## src/rtl/keypad_entry.sv

```systemverilog
// keypad_entry: scans a 4x4 active-low matrix keypad, debounces presses and
// releases, and reports one hex code per press with a single-cycle strobe.
// Optional digit entry is built when KEYPAD_DIGIT_ENTRY_EN is defined; the
// newest decimal digit lands in num0 and C clears all four. Without the
// macro, num0..num3 are tied to zero.
module keypad_entry #(
    parameter int unsigned SCAN_DIV = 50000,
    parameter int unsigned DEBOUNCE = 4
) (
    input  logic       clk,
    input  logic       rst_n,
    input  logic [3:0] row,
    output logic [3:0] col,
    output logic [3:0] key_code,
    output logic       key_valid,
    output logic [3:0] num0,
    output logic [3:0] num1,
    output logic [3:0] num2,
    output logic [3:0] num3
);

    localparam int unsigned SLOT_W = (SCAN_DIV > 1) ? $clog2(SCAN_DIV) : 1;
    localparam logic [SLOT_W-1:0] SLOT_LAST = SLOT_W'(SCAN_DIV - 1);
    localparam logic [3:0] DB_TARGET = 4'(DEBOUNCE);

    typedef enum logic [1:0] {
        ST_SCAN,
        ST_DEBOUNCE,
        ST_PRESSED,
        ST_RELEASE
    } state_t;

    logic [1:0]        rst_sync;
    logic              rst_i;
    logic [3:0]        row_meta;
    logic [3:0]        row_s;
    logic [SLOT_W-1:0] slot;
    logic              sample;
    state_t            state;
    logic [1:0]        c;
    logic [1:0]        c_inc;
    logic [3:0]        col_inc;
    logic [3:0]        cnt;
    logic [3:0]        cnt_inc;
    logic [3:0]        pat;
    logic [3:0]        key_next;

    // Hex code for the lowest active row of a captured pattern in column cc.
    function automatic logic [3:0] key_lookup(input logic [3:0] p, input logic [1:0] cc);
        logic [1:0] r;
        logic [3:0] k;
        r = 2'd3;
        if (!p[0])      r = 2'd0;
        else if (!p[1]) r = 2'd1;
        else if (!p[2]) r = 2'd2;
        case ({r, cc})
            4'b00_00: k = 4'h1;
            4'b00_01: k = 4'h2;
            4'b00_10: k = 4'h3;
            4'b00_11: k = 4'hA;
            4'b01_00: k = 4'h4;
            4'b01_01: k = 4'h5;
            4'b01_10: k = 4'h6;
            4'b01_11: k = 4'hB;
            4'b10_00: k = 4'h7;
            4'b10_01: k = 4'h8;
            4'b10_10: k = 4'h9;
            4'b10_11: k = 4'hC;
            4'b11_00: k = 4'h0;
            4'b11_01: k = 4'hF;
            4'b11_10: k = 4'hE;
            default:  k = 4'hD;
        endcase
        return k;
    endfunction

    // Reset asserts asynchronously and releases two clocks later.
    always_ff @(posedge clk or negedge rst_n) begin
        if (!rst_n) rst_sync <= 2'b00;
        else        rst_sync <= {rst_sync[0], 1'b1};
    end
    assign rst_i = rst_sync[1];

    // Two-flop synchronizer for the asynchronous row inputs.
    always_ff @(posedge clk or negedge rst_i) begin
        if (!rst_i) begin
            row_meta <= 4'hF;
            row_s    <= 4'hF;
        end else begin
            row_meta <= row;
            row_s    <= row_meta;
        end
    end

    assign sample   = (slot == SLOT_LAST);
    assign c_inc    = c + 2'd1;
    assign col_inc  = ~(4'b0001 << c_inc);
    assign cnt_inc  = cnt + 4'd1;
    assign key_next = key_lookup(pat, c);

    // Slot timer, column rotation and press/release debounce state machine.
    always_ff @(posedge clk or negedge rst_i) begin
        if (!rst_i) begin
            state     <= ST_SCAN;
            slot      <= '0;
            c         <= 2'd0;
            col       <= 4'b1110;
            cnt       <= 4'd0;
            pat       <= 4'hF;
            key_code  <= 4'h0;
            key_valid <= 1'b0;
        end else begin
            key_valid <= 1'b0;
            slot      <= sample ? '0 : slot + SLOT_W'(1);
            case (state)
                ST_SCAN: begin
                    if (sample) begin
                        if (row_s == 4'hF) begin
                            c   <= c_inc;
                            col <= col_inc;
                        end else begin
                            pat   <= row_s;
                            cnt   <= 4'd1;
                            state <= (DEBOUNCE == 1) ? ST_PRESSED : ST_DEBOUNCE;
                        end
                    end
                end
                ST_DEBOUNCE: begin
                    if (sample) begin
                        if (row_s == pat) begin
                            cnt <= cnt_inc;
                            if (cnt_inc == DB_TARGET) state <= ST_PRESSED;
                        end else begin
                            cnt   <= 4'd0;
                            c     <= c_inc;
                            col   <= col_inc;
                            state <= ST_SCAN;
                        end
                    end
                end
                ST_PRESSED: begin
                    key_code  <= key_next;
                    key_valid <= 1'b1;
                    cnt       <= 4'd0;
                    state     <= ST_RELEASE;
                end
                ST_RELEASE: begin
                    if (sample) begin
                        if (row_s == 4'hF) begin
                            if (cnt_inc == DB_TARGET) begin
                                cnt   <= 4'd0;
                                c     <= c_inc;
                                col   <= col_inc;
                                state <= ST_SCAN;
                            end else begin
                                cnt <= cnt_inc;
                            end
                        end else begin
                            cnt <= 4'd0;
                        end
                    end
                end
            endcase
        end
    end

`ifdef KEYPAD_DIGIT_ENTRY_EN
    // Decimal keys shift in as the newest digit; C clears the entry.
    always_ff @(posedge clk or negedge rst_i) begin
        if (!rst_i) begin
            num0 <= 4'h0;
            num1 <= 4'h0;
            num2 <= 4'h0;
            num3 <= 4'h0;
        end else if (state == ST_PRESSED) begin
            if (key_next <= 4'h9) begin
                num3 <= num2;
                num2 <= num1;
                num1 <= num0;
                num0 <= key_next;
            end else if (key_next == 4'hC) begin
                num0 <= 4'h0;
                num1 <= 4'h0;
                num2 <= 4'h0;
                num3 <= 4'h0;
            end
        end
    end
`else
    assign num0 = 4'h0;
    assign num1 = 4'h0;
    assign num2 = 4'h0;
    assign num3 = 4'h0;
`endif

endmodule

```

## config.mk

```make
export PLATFORM = asap7
export DESIGN_NAME = keypad_entry
export DESIGN_NICKNAME = d
export VERILOG_FILES = /design/src/rtl/keypad_entry.sv
export SDC_FILE = /design/constraint.sdc
export NUM_CORES = 1
export LEC_CHECK = 0
export BUFFER_PORTS_ARGS = -buffer_cell BUFx3_ASAP7_75t_R
export CORE_ASPECT_RATIO = 1.75
export CORE_UTILIZATION = 59
export CORNER = WC
export CTS_CLUSTER_DIAMETER = 10
export DETAILED_ROUTE_END_ITERATION = 8
export GPL_TIMING_DRIVEN = 0
export HOLD_SLACK_MARGIN = 12.0
export PLACE_DENSITY = 0.86
export SYNTH_ARGS = -nofsm -noshare
export SYNTH_HDL_FRONTEND = slang
export SYNTH_SLANG_ARGS = --single-unit
export TNS_END_PERCENT = 50
```

## constraint.sdc

```tcl
# times in ps, capacitances in fF
create_clock -name clk -period 575 [get_ports clk]
set_input_delay 57.5 -clock clk [delete_from_list [all_inputs] [get_ports clk]]
set_output_delay 57.5 -clock clk [all_outputs]
set_load 1 [all_outputs]
```

# Yosys cells after proc, flatten, opt, wreduce, memory -nomap -nowiden
# Memories as Yosys holds them, arrays and structs flattened. A register that Yosys moved wholly into a read port is not among the register bits.
# Index checks and enable logic that the tools add are counted.
# totals
ff_bits,43
rom_bits,64
in_bits,6
out_inout_bits,25
wordCells,78
mem_count,1
# mem_list
memory,depth,word_bits,read_ports,rd_clocked_by_memory_dff,write_ports,line_no,rtl
(name not given),16,4,1,1,0,56,"case ({r, cc})"
# op_classes
add_sub_neg,3
eq_ne,16
shift,1
n_mux,38
bitwise,2
reduce_logical,7
# op_table
op,count
4-bit 2-to-1 mux,14
2-bit 2-to-1 mux,17
16-bit by 1-bit adder with 16-bit output (second input constant),1
16-bit == test (second input constant),1
16-bit 2-to-1 mux,1
2-bit != test (second input constant),8
4-bit case mux with 4 select lines,1
4-bit case mux with 3 select lines,1
2-bit case mux with 4 select lines,1
8-bit AND reduction,1
7-bit AND reduction,1
2-bit case mux with 3 select lines,1
4-bit by 1-bit adder with 4-bit output (second input constant),1
2-bit == test (second input constant),2
4-bit by 3-bit == test with 1-bit output (second input constant),1
4-bit == test,1
4-bit == test (second input constant),1
4-bit inverter,1
4-bit AND reduction,1
1-bit by 2-bit left shift with 4-bit output (first input constant),1
3-bit != test (second input constant),1
3-bit AND reduction,1
3-bit nonzero test,1
2-bit by 1-bit adder with 2-bit output (second input constant),1
other kinds (5),6

# Logic depth before layout (Yosys ltp)
# Gate-level depths: netlist of run 1.
# logic_depth
word_depth,7
depth_mapped,7
depth_no_buf,6

# Worst setup path before layout of run 1
# Ideal clock, no wire load.
# synth_timing
kind,reg2reg
start,register slot[1]
end,register slot[15]
setup_time_ps,33.3
arrival_time_ps,428.1
t_required_ps,541.7
path_slack_ps,113.6
path_stages_with_launch,6
n_path_buf,0
period_less_slack_ps,461.4
path_cell_list,DFFASRHQNx1 > OR5x2 > OR5x2 > OR3x1 > XNOR2x1 > AND2x4
# synth_between
elab_chain_cells,2
# synth_rtl
element,line_no,rtl
from (decl),37,logic [SLOT_W-1:0] slot;
from (signal assigned),114,slot <= sample ? '0 : slot + SLOT_W'(1);
16-bit by 1-bit adder with 16-bit output / 16-bit == test (equally long branches),"114, 95",
16-bit 2-to-1 mux (*),114,
# Mark *: on every way between the ends. The rest lies on a longest branch, timed or not.
# A chain may end at the register's enable or synchronous reset.

# Worst setup path after layout of run 1
# layout_timing
start,register slot[1]
end,register slot[13]
# The elaborated chain is that of the path after synthesis.

==> results of run 1 <==
==> area by class of cell <==
type,instances,area [um2],share of cell area [%]
flip-flops and latches,47,17.8,40.0
multi-input cells,133,14.8,33.3
repair buffers,32,2.89,6.48
tie cells,64,2.80,6.28
well taps,74,2.16,4.84
plain buffers,23,1.82,4.09
inverters,30,1.34,3.01
clock inverters,3,0.539,1.21
clock buffers,5,0.365,0.818
==> worst register-to-register path: cells and delay by family, from the launching register on <==
kind / cells / stage delay (ps)
xor gates and xnor gates: 1 / 55
and+or+nand+nor: 3 / 280
DFF: 1 / 136
==> worst max path at each step <==
stage          endpoint  cells after the start     from  slack, ps
2_1_floorplan  slot[15]                      5  slot[1]        114
3_3_place_gp     col[2]                      5  slot[8]         93
3_5_place_dp     col[2]                      5  slot[8]         91
4_1_cts          col[0]                      5  slot[8]         77
5_1_grt          col[0]                      5  slot[8]         61
6_report       slot[13]                      4  slot[1]         77
==> cells in the final DEF (no fill, tap or decap), types with 10 or more instances in the layout <==
| cell type | synthesis | layout |
|---|---|---|
| AND3x1 | 11 | 11 |
| AOI21x1 | 10 | 10 |
| BUFx2 | 21 | 42 |
| BUFx3 | 0 | 14 |
| DFFASRHQNx1 | 47 | 47 |
| INVx1 | 29 | 28 |
| NAND2x1 | 10 | 10 |
| OR3x1 | 10 | 10 |
| TIEHIx1 | 1 | 48 |
| TIELOx1 | 1 | 16 |
==> registers in the layout (all words and copies together) (netlist names) <==
name	cells
state	2
row_s	4
c	2
rst_sync	2
key_code	4
pat	4
row_meta	4
slot	16
key_valid	1
cnt	4
col	4
==> cell families (layout without fill, tap and decap cells) <==
| logic type | count (synthesis) | after routing | share of synthesized area (%) |
|---|---|---|---|
| buffers and inverters | 53 | 93 | 8.78 |
| and+or+nand+nor | 73 | 73 | 19.6 |
| other | 2 | 64 | 0.244 |
| xor gates and xnor gates | 17 | 17 | 7.68 |
| AOI/OAI and AO/OA | 43 | 43 | 14.1 |
| DFF | 47 | 47 | 49.7 |
==> metrics by stage <==
step	instances	util (%)
floorplan	297	-
global placement	385	72.0
detailed placement	387	72.9
CTS	411	76.5
global route	411	76.5
finish	411	76.5
==> per-layer routing <==
metal	part of all wire (%)	up-vias
M5	3.8	0
M7	0	-
M3	61	100
M4	5.9	26
M1	-	900
M6	0	0
M2	29	1257
==> power by group through the flow <==
stage	clock network (mW)	logic, mW	registers (mW)
5_1_grt	0.0402	0.0103	0.0476
6_report	0.0380	0.00969	0.0476
2_1_floorplan	0	0.00605	0.0491
3_3_place_gp	0	0.00699	0.0491
3_5_place_dp	0	0.00794	0.0491
4_1_cts	0.0382	0.00934	0.0476
==> repair_timing <==
action                                 in CTS  in global routing
endpoints found under the hold margin       6                  0
setup buffers                               0                  0
hold buffers                               16                  0
==> results.md, run 1 <==
* Remaining antenna violation count after routing at 0
* Post-synth top flop: DFFASRHQNx1
* Setup TNS at 0 ps
* Data arrival, critical path at 562 ps
* Pin count of the biggest net entering global routing at 20
* Htree depth at 2
* Count of different cell masters after synthesis at 35
* Tot Pwr at around 0.095 mW
* Vias in the first global route at approximately 2200
* Post-Syn Instances at around 240
* CP startpoint kind: register
* Internal power at 0.0614 mW
* Routing usage on M3 at between 10% and 20%
* Grt total ovfl at 0
* Slowest stage delay, CP at roughly 140 ps
* WL M3 at roughly 360 um
* CP top delay family: simple AND/OR/NAND/NOR gates
* Global-route usage over all layers at 7.81%
* Skew final at ~14 ps
* Initial DRT Pass Iterations at 3
* Layout filler cell count at between 200 and 300
* Finished Cell Area at between 40 and 50 um2
* Area of the core at 58.3 um2
* Worst Hold Launch: row[2]
* GR Util M2 at between 10% and 20%
* Post-Place Worst Slack at around 91 ps
* Max_cap viols at 0
* Final Max Slew Viols at 0
* Warnings, synthesis at 1
* Pwr per Cell Area at between 2000 and 2500 nW/um2
* Sink Count at between 40 and 50
* Port-buffer cells at 14
* Slew HR at 65.2%
* Io pins at 31
* Most frequent cell after synthesis: DFFASRHQNx1
* Root Driver: BUFx2
* Final period util at about 87%
* Switching share of power at a little over a third
* Clock Latency Late Sink at 92 ps
* Most frequent CP cell: OR5x2
* Critical Path Slowest Stage Cell: DFFASRHQNx1
* Die Area at slightly below 100 um2
* RSZ-0062 raised after global routing: false
* HP Class: input port to register
* Max Root-Sink Buffers at 2
* Tightest Pin Transition at between 100 and 150 ps
* R2r endpoint: slot[13]
* Post-synth top cells: DFFASRHQNx1, INVx1, BUFx2
* Avg WL per Cell at between 1 and 1.5 um
* R2R setup slack at 77 ps
* Critical-path maximum fanout at 6
* Num CTS Buffers at 5
* Number of remaining DRC errors at 0
* DR iter-0 viols at 11
* Worst vdd rail ir drop at around 2.3 mV
* DR vias at between 2000 and 2500
* Switching power at around 0.033 mW
* Most Used Layer, Global Route: M3
* Synth top area cells: DFFASRHQNx1, BUFx2, XNOR2x2, INVx1, AOI21x1
* Starting density of the core at roughly three fifths
* Setup crit end kind: register
* Crit path time final at 498 ps
* #FFs+latches synth at 47
* Fmax at 2.01 GHz
* Total Routed Length at a little under 600 um
* Hold path depth at 4
* CP bufs+invs at 0
* M4 Resource Use GR at about 2.4%
* Via-per-instance ratio at approximately 5.6
* M2 WL at 166 um
* Die W at just under 8 um
* LEAKAGE at roughly 500 nW
* Cell taking the most area after synthesis: DFFASRHQNx1
* Post-DP HPWL at 441 um
* Mapped cell area at about 36 um2
* R2R Path Start: slot[1]
* Comb pwr share at roughly a tenth
* Status: finished clean
* Routability Congestion at 0.497
* Fin. Hold Viols at 0
* Share of cells above drive strength 1 at between 30% and 40%
* Antenna cell count at 0
* Power share of the sequential group at about half
* Synth top area share at 49.7%
* Routed M4 length at between 30 and 40 um
* WHS at about 27 ps
* Placed cell areas at approximately 42 um2
* # resized after CTS at 0
* Setup violations, final at 0
* Critical path cell sequence: OR5x2, OR5x2, OR3x1, XOR2x2
* Die Y at 12.3 um
* First-pass GRT wire length at roughly 960 um
* CTS tree: done
* Clk slew on worst S/H paths at a little under 80 ps
* CP Class: register to register
* Nets@finish at 342
* Number of cells on the worst reg-to-reg path at 4
* Clock power share at ~40%
* Crit path required time at 638 ps
* Hold EP: row_meta[2]
* Setup ws final at about 77 ps
* Rows at 37
* Layout area overhead at 24.2%
* Async SR Flop Fraction at 100%
* Sequential share of the synthesized area at 49.7%
* Syn_area_per_cell at between 0.15 and 0.2 um2
(Power assumes the default switching activity.)
==> run 2, diff against run 1 <==
--- a/config.mk
+++ b/config.mk
@@ -9,6 +9,7 @@
 export CORE_ASPECT_RATIO = 1.75
 export CORE_UTILIZATION = 59
 export CORNER = WC
+export CTS_BUF_LIST = BUFx4_ASAP7_75t_R BUFx8_ASAP7_75t_R BUFx16f_ASAP7_75t_R
 export CTS_CLUSTER_DIAMETER = 10
 export DETAILED_ROUTE_END_ITERATION = 8
 export GPL_TIMING_DRIVEN = 0
==> results.md, run 2 (synthesized netlist as in run 1, its figures left out) <==
* CTS tree: done (unchanged)
* LEAKAGE at 504 nW (was 503 nW)
* Final Max Slew Viols at 0 (unchanged)
* Post-Place Worst Slack at 90.6 ps (unchanged)
* Setup TNS at 0 ps (unchanged)
* Via-per-instance ratio at 5.54 (was 5.55)
* Nets@finish at 339 (was 342)
* Critical Path Start: slot[8] (was slot[1])
* Crit path required time at 630 ps (was 638 ps)
* Util after Layout at 76.3% (was 76.5%)
* DR iter-0 viols at 15 (was 11)
* Setup bufs post-CTS at 0 (unchanged)
* Io pins at 31 (unchanged)
* Status: finished clean (unchanged)
* Num CTS Buffers at 5 (unchanged)
* Routability Congestion at 0.497 (unchanged)
* R2r endpoint: col[0] (was slot[13])
* Max reg flops at 16 (unchanged)
* Global-route usage over all layers at 7.72% (was 7.81%)
* Tot Pwr at 0.0996 mW (was 0.0952 mW)
* R2R Path Start: slot[8] (was slot[1])
* CP startpoint kind: register (unchanged)
* Layout area overhead at 24.0% (was 24.2%)
* Die Y at 12.3 um (unchanged)
* Top reg by flops: slot (unchanged)
* Uppermost routed layer: M5 (unchanged)
* Share of cells above drive strength 1 at 33.2% (was 33.8%)
* R2R setup slack at 84 ps (was 77 ps)
* Fin. Hold Viols at 0 (unchanged)
* M2 WL at 166 um (unchanged)
* Finished Cell Area at 44.5 um2 (about the same)
* Vias in the first global route at 2196 (was 2223)
* HP Class: input port to register (unchanged)
* Number of remaining DRC errors at 0 (unchanged)
* Final period util at 85.3% (was 86.7%)
* Grt total ovfl at 0 (unchanged)
* Commonest non-fill, non-tap cell in the layout: TIEHIx1 (unchanged)
* Setup violations, final at 0 (unchanged)
* Clk slew on worst S/H paths at 45 ps (was 78 ps)
* Hold path depth at 3 (was 4)
* Worst Hold Launch: row[3] (was row[2])
* Post-DP HPWL at 441 um (unchanged)
* Placed cell areas at 42.5 um2 (unchanged)
* Max Root-Sink Buffers at 2 (unchanged)
* Rows at 37 (unchanged)
* Total Routed Length at 568 um (was 579 um)
* Die Area at 97.2 um2 (unchanged)
* # resized after CTS at 0 (unchanged)
* Critical-path maximum fanout at 8 (was 6)
* Remaining antenna violation count after routing at 0 (unchanged)
* Tightest Pin Transition at 112 ps (was 111 ps)
* Starting density of the core at 61.6% (unchanged)
* Hold EP: row_meta[3] (was row_meta[2])
* Crit path time final at 491 ps (was 498 ps)
* Clock Latency Late Sink at 86 ps (was 92 ps)
* Antenna cell count at 0 (unchanged)
* Number of cells on the worst reg-to-reg path at 5 (was 4)
* Skew final at 6.93 ps (was 13.8 ps)
* Most frequent cells in the layout: TIEHIx1, DFFASRHQNx1, BUFx2 (unchanged)
* Area of the core at 58.3 um2 (unchanged)
* Pin count of the biggest net entering global routing at 20 (unchanged)
* DR vias at 2261 (was 2283)
* RSZ-0062 raised after global routing: false (unchanged)
* Routed M4 length at 30 um (was 34 um)
* Root Driver: BUFx4 (was BUFx2)
* Initial DRT Pass Iterations at 2 (was 3)
* Slew HR at 65.0% (was 65.2%)
* Htree depth at 2 (unchanged)
* Sink Count at 47 (unchanged)
* Setup crit end kind: register (unchanged)
* Max_cap viols at 0 (unchanged)
* Pwr per Cell Area at 2240 nW/um2 (was 2140 nW/um2)
* Die W at 7.89 um (unchanged)
* WL M3 at 347 um (was 355 um)
* Avg WL per Cell at 1.39 um (was 1.41 um)
* Worst vdd rail ir drop at 2.22 mV (was 2.29 mV)
* CP Class: register to register (unchanged)
* Setup ws final at 84.5 ps (was 76.5 ps)
* First-pass GRT wire length at 942 um (was 958 um)
* Port-buffer cells at 14 (unchanged)
* Data arrival, critical path at 546 ps (was 562 ps)
* Fmax at 2.04 GHz (was 2.01 GHz)
run 2: routing by layer:
metal / track usage [%] / vias up
M1: - / 893
M2: 12.5 / 1254
M3: 19.0 / 87
M4: 2.25 / 27
M5: 3.29 / 0
M6: 0 / 0
M7: 0 / -
run 2: power by group:
part / internal, mW / switching, mW / leakage (nW)
logic: 0.00383 / 0.00517 / 394
clock network: 0.0155 / 0.0272 / 14.0
registers: 0.0469 / 0.000549 / 95.3
total: 0.0662 / 0.0329 / 504
run 2: worst max-delay path by stage:
stage | end | slack [ps]
floorplan | slot[15] | 114
global placement | col[2] | 93
detailed placement | col[2] | 91
CTS | col[0] | 85
global route | col[0] | 71
finish | col[0] | 84
run 2: layout make-up:
class | count | area [um2]
Fill cell | 283 | 13.8
Tie cell | 64 | 2.80
Multi-Input combinational cell | 133 | 14.8
Tap cell | 74 | 2.16
Clock inverter | 3 | 0.539
Clock buffer | 5 | 0.510
Timing Repair Buffer | 29 | 2.67
Inverter | 30 | 1.34
Sequential cell | 47 | 17.8
Buffer | 23 | 1.82
run 2: timing repair:
action                     CTS  global route
hold endpoints to repair     6             2
hold buffers                11             2
setup endpoints to repair    0             0
run 2: critical path: stages, from the launching register on:
cell         delay (ps)
DFFASRHQNx1         124
OR2x2                52
OR5x1                86
OR3x2                80
OR4x2                93
AOI21x1              24
run 2: through the flow:
| stage | hold WS [ps] | std cells |
|---|---|---|
| after floorplan | 29.3 | 297 |
| after global placement | 47.9 | 385 |
| after detailed placement | 48.8 | 387 |
| after CTS | 13.1 | 406 |
| after global routing | 13.0 | 408 |
| final | 16.4 | 408 |
==> run 3, diff against run 2 <==
--- a/config.mk
+++ b/config.mk
@@ -5,6 +5,7 @@
 export SDC_FILE = /design/constraint.sdc
 export NUM_CORES = 1
 export LEC_CHECK = 0
+export ABC_AREA = 1
 export BUFFER_PORTS_ARGS = -buffer_cell BUFx3_ASAP7_75t_R
 export CORE_ASPECT_RATIO = 1.75
 export CORE_UTILIZATION = 59
@@ -14,7 +15,7 @@
 export DETAILED_ROUTE_END_ITERATION = 8
 export GPL_TIMING_DRIVEN = 0
 export HOLD_SLACK_MARGIN = 12.0
-export PLACE_DENSITY = 0.86
+export PLACE_DENSITY = 0.85
 export SYNTH_ARGS = -nofsm -noshare
 export SYNTH_HDL_FRONTEND = slang
 export SYNTH_SLANG_ARGS = --single-unit
==> results.md, run 3 <==
* Status: finished clean (unchanged)
* Data arrival, critical path at 489 ps (was 546 ps)
* Starting density of the core at 60.2% (was 61.6%)
* Placed cell areas at 47.2 um2 (was 42.5 um2)
* Die W at 8.26 um (was 7.89 um)
* Max_cap viols at 0 (unchanged)
* Post-Place Worst Slack at 144 ps (was 90.6 ps)
* CTS tree: done (unchanged)
* Pwr per Cell Area at 2000 nW/um2 (was 2240 nW/um2)
* Count of different cell masters after synthesis at 31 (was 35)
* Most frequent cells in the layout: TIEHIx1, DFFASRHQNx1, INVx1 (was TIEHIx1, DFFASRHQNx1, BUFx2)
* Die Y at 12.9 um (was 12.3 um)
* Pin count of the biggest net entering global routing at 17 (was 20)
* Layout filler cell count at 375 (was 283)
* Share of cells above drive strength 1 at 24.9% (was 33.2%)
* Port-buffer cells at 14 (unchanged)
* Placed Cells at 447 (was 387)
* LEAKAGE at 526 nW (was 504 nW)
* Global-route usage over all layers at 7.55% (was 7.72%)
* Post-Layout Cell Count at 466 (was 408)
* Post-DP HPWL at 479 um (was 441 um)
* Routed M4 length at 27 um (was 30 um)
* Async SR Flop Fraction at 100% (unchanged)
* RSZ-0062 raised after global routing: false (unchanged)
* Grt total ovfl at 0 (unchanged)
* WL M3 at 362 um (was 347 um)
* Vias in the first global route at 2514 (was 2196)
* # resized after CTS at 0 (unchanged)
* CP startpoint kind: register (unchanged)
* #FFs+latches synth at 47 (unchanged)
* Final Max Slew Viols at 0 (unchanged)
* WHS at 20.4 ps (was 16.4 ps)
* Mapped cell area at 40.4 um2 (was 35.9 um2)
* Rows at 40 (was 37)
* Routability Congestion at 0.495 (was 0.497)
* Post-Syn Instances at 289 (was 235)
* Crit path required time at 628 ps (was 630 ps)
* First-pass GRT wire length at 1030 um (was 942 um)
* Fin. Hold Viols at 0 (unchanged)
* Setup violations, final at 0 (unchanged)
* Htree depth at 2 (unchanged)
* Uppermost routed layer: M5 (unchanged)
* Sink Count at 47 (unchanged)
* Synth top area cells: DFFASRHQNx1, NAND2x1, NOR2x1, NAND3x1, INVx1 (was DFFASRHQNx1, BUFx2, XNOR2x2, INVx1, AOI21x1)
* Max Root-Sink Buffers at 2 (unchanged)
* Number of remaining DRC errors at 0 (unchanged)
* Post-synth top cells: DFFASRHQNx1, INVx1, NAND2x1 (was DFFASRHQNx1, INVx1, BUFx2)
* HP Class: input port to register (unchanged)
* Critical-path maximum fanout at 6 (was 8)
* Area of the core at 67.1 um2 (was 58.3 um2)
* Syn_area_per_cell at 0.140 um2 (was 0.153 um2)
* M2 WL at 171 um (was 166 um)
* Worst vdd rail ir drop at 0.990 mV (was 2.22 mV)
* Util after Layout at 72.6% (was 76.3%)
* Top reg by flops: slot (unchanged)
* Layout area overhead at 20.6% (was 24.0%)
* Warnings, synthesis at 1 (unchanged)
* Max reg flops at 16 (unchanged)
* Clk slew on worst S/H paths at 39 ps (was 45 ps)
* DR vias at 2415 (was 2261)
* Setup ws final at 139 ps (was 84.5 ps)
* Clock Latency Late Sink at 83 ps (was 86 ps)
* Avg WL per Cell at 1.24 um (was 1.39 um)
* Num CTS Buffers at 5 (unchanged)
* Die Area at 107 um2 (was 97.2 um2)
* Setup crit end kind: register (unchanged)
* Slew HR at 63.5% (was 65.0%)
* DR iter-0 viols at 41 (was 15)
* Antenna cell count at 0 (unchanged)
* Nets@finish at 391 (was 339)
* Cell taking the most area after synthesis: DFFASRHQNx1 (unchanged)
* Sequential share of the synthesized area at 44.1% (was 49.7%)
* CP Class: register to register (unchanged)
* Io pins at 31 (unchanged)
* Via-per-instance ratio at 5.18 (was 5.54)
* Root Driver: BUFx4 (unchanged)
* Setup TNS at 0 ps (unchanged)
* Total Routed Length at 580 um (was 568 um)
* Crit path time final at 436 ps (was 491 ps)
* Finished Cell Area at 48.7 um2 (was 44.5 um2)
* Commonest non-fill, non-tap cell in the layout: TIEHIx1 (unchanged)
* Final period util at 75.8% (was 85.3%)
* Tot Pwr at 0.0973 mW (was 0.0996 mW)
* Fmax at 2.29 GHz (was 2.04 GHz)
* Remaining antenna violation count after routing at 0 (unchanged)
* Synth top area share at 44.1% (was 49.7%)
* Initial DRT Pass Iterations at 4 (was 2)
* Post-synth top flop: DFFASRHQNx1 (unchanged)
* Tightest Pin Transition at 117 ps (was 112 ps)
* Skew final at 5.13 ps (was 6.93 ps)
-- run 3: cell count changes after synthesis, sizes merged, moves of 5 or more --
| cell | before | now |
|---|---|---|
| XNOR2 | 11 | 6 |
| OAI21 | 9 | 14 |
| OR4 | 7 | 0 |
| AO21 | 6 | 14 |
| NAND2 | 10 | 37 |
| OR3 | 11 | 6 |
| INV | 30 | 50 |
| NOR2 | 8 | 31 |
| NAND3 | 2 | 15 |
-- run 3: layer usage --
layer / up-vias / GRT usage [%]
M1: 998 / -
M2: 1312 / 11.7
M3: 74 / 19.6
M4: 31 / 2.22
M5: 0 / 2.49
M6: 0 / 0
M7: - / 0
-- run 3: cell type report --
type	count	area (um2)	area share, %
flip-flops and latches	47	17.8	36.6
clock inverters	2	0.146	0.299
clock buffers	6	0.612	1.26
well taps	80	2.33	4.79
multi-input cells	171	18.7	38.4
plain buffers	19	1.47	3.02
tie cells	64	2.80	5.75
inverters	50	2.33	4.79
repair buffers	27	2.49	5.12
-- run 3: timing repair --
action | in CTS | in global routing
hold buffers | 11 | 0
setup buffers | 0 | 0
endpoints found under the hold margin | 6 | 0
setup endpoints to repair | 0 | 0
-- run 3: where the power goes --
group	total (mW)	switching [mW]	internal (mW)
registers	0.0477	0.000641	0.0470
clock network	0.0394	0.0236	0.0158
logic	0.0101	0.00566	0.00401
-- run 3: cell families (layout without fill, tap and decap cells) --
| logic type | Yosys count | in the layout | share of synthesized area (%) |
|---|---|---|---|
| XOR/XNOR | 16 | 16 | 6.39 |
| flip-flops | 47 | 47 | 44.1 |
| AND/OR/NAND/NOR | 112 | 112 | 28.6 |
| buffers and inverters | 69 | 104 | 9.38 |
| AO/OA/AOI/OAI | 43 | 43 | 11.3 |
| other | 2 | 64 | 0.217 |
-- run 3: path summary, 6_finish.rpt --
kind,start,to,slack (ps),cells past startpoint
worst max-delay path,state[1],c[0],139,7
worst min-delay path,row[0],row_meta[0],20,3
worst max register to register,state[1],c[0],139,7
worst min register to register,row_meta[2],row_s[2],64,1
max in group asynchronous,rst_sync[1],col[3],309,3
min in group asynchronous,rst_n,rst_sync[0],23,4
-- run 3: worst max-delay path, cell delays in order, from the launching register on --
cell	delay [ps]
DFFASRHQNx1	130
INVx2	31
NOR2x1	34
AO21x1	50
NAND3x2	26
NOR2x2	40
NAND2x2	49
XOR2x1	41
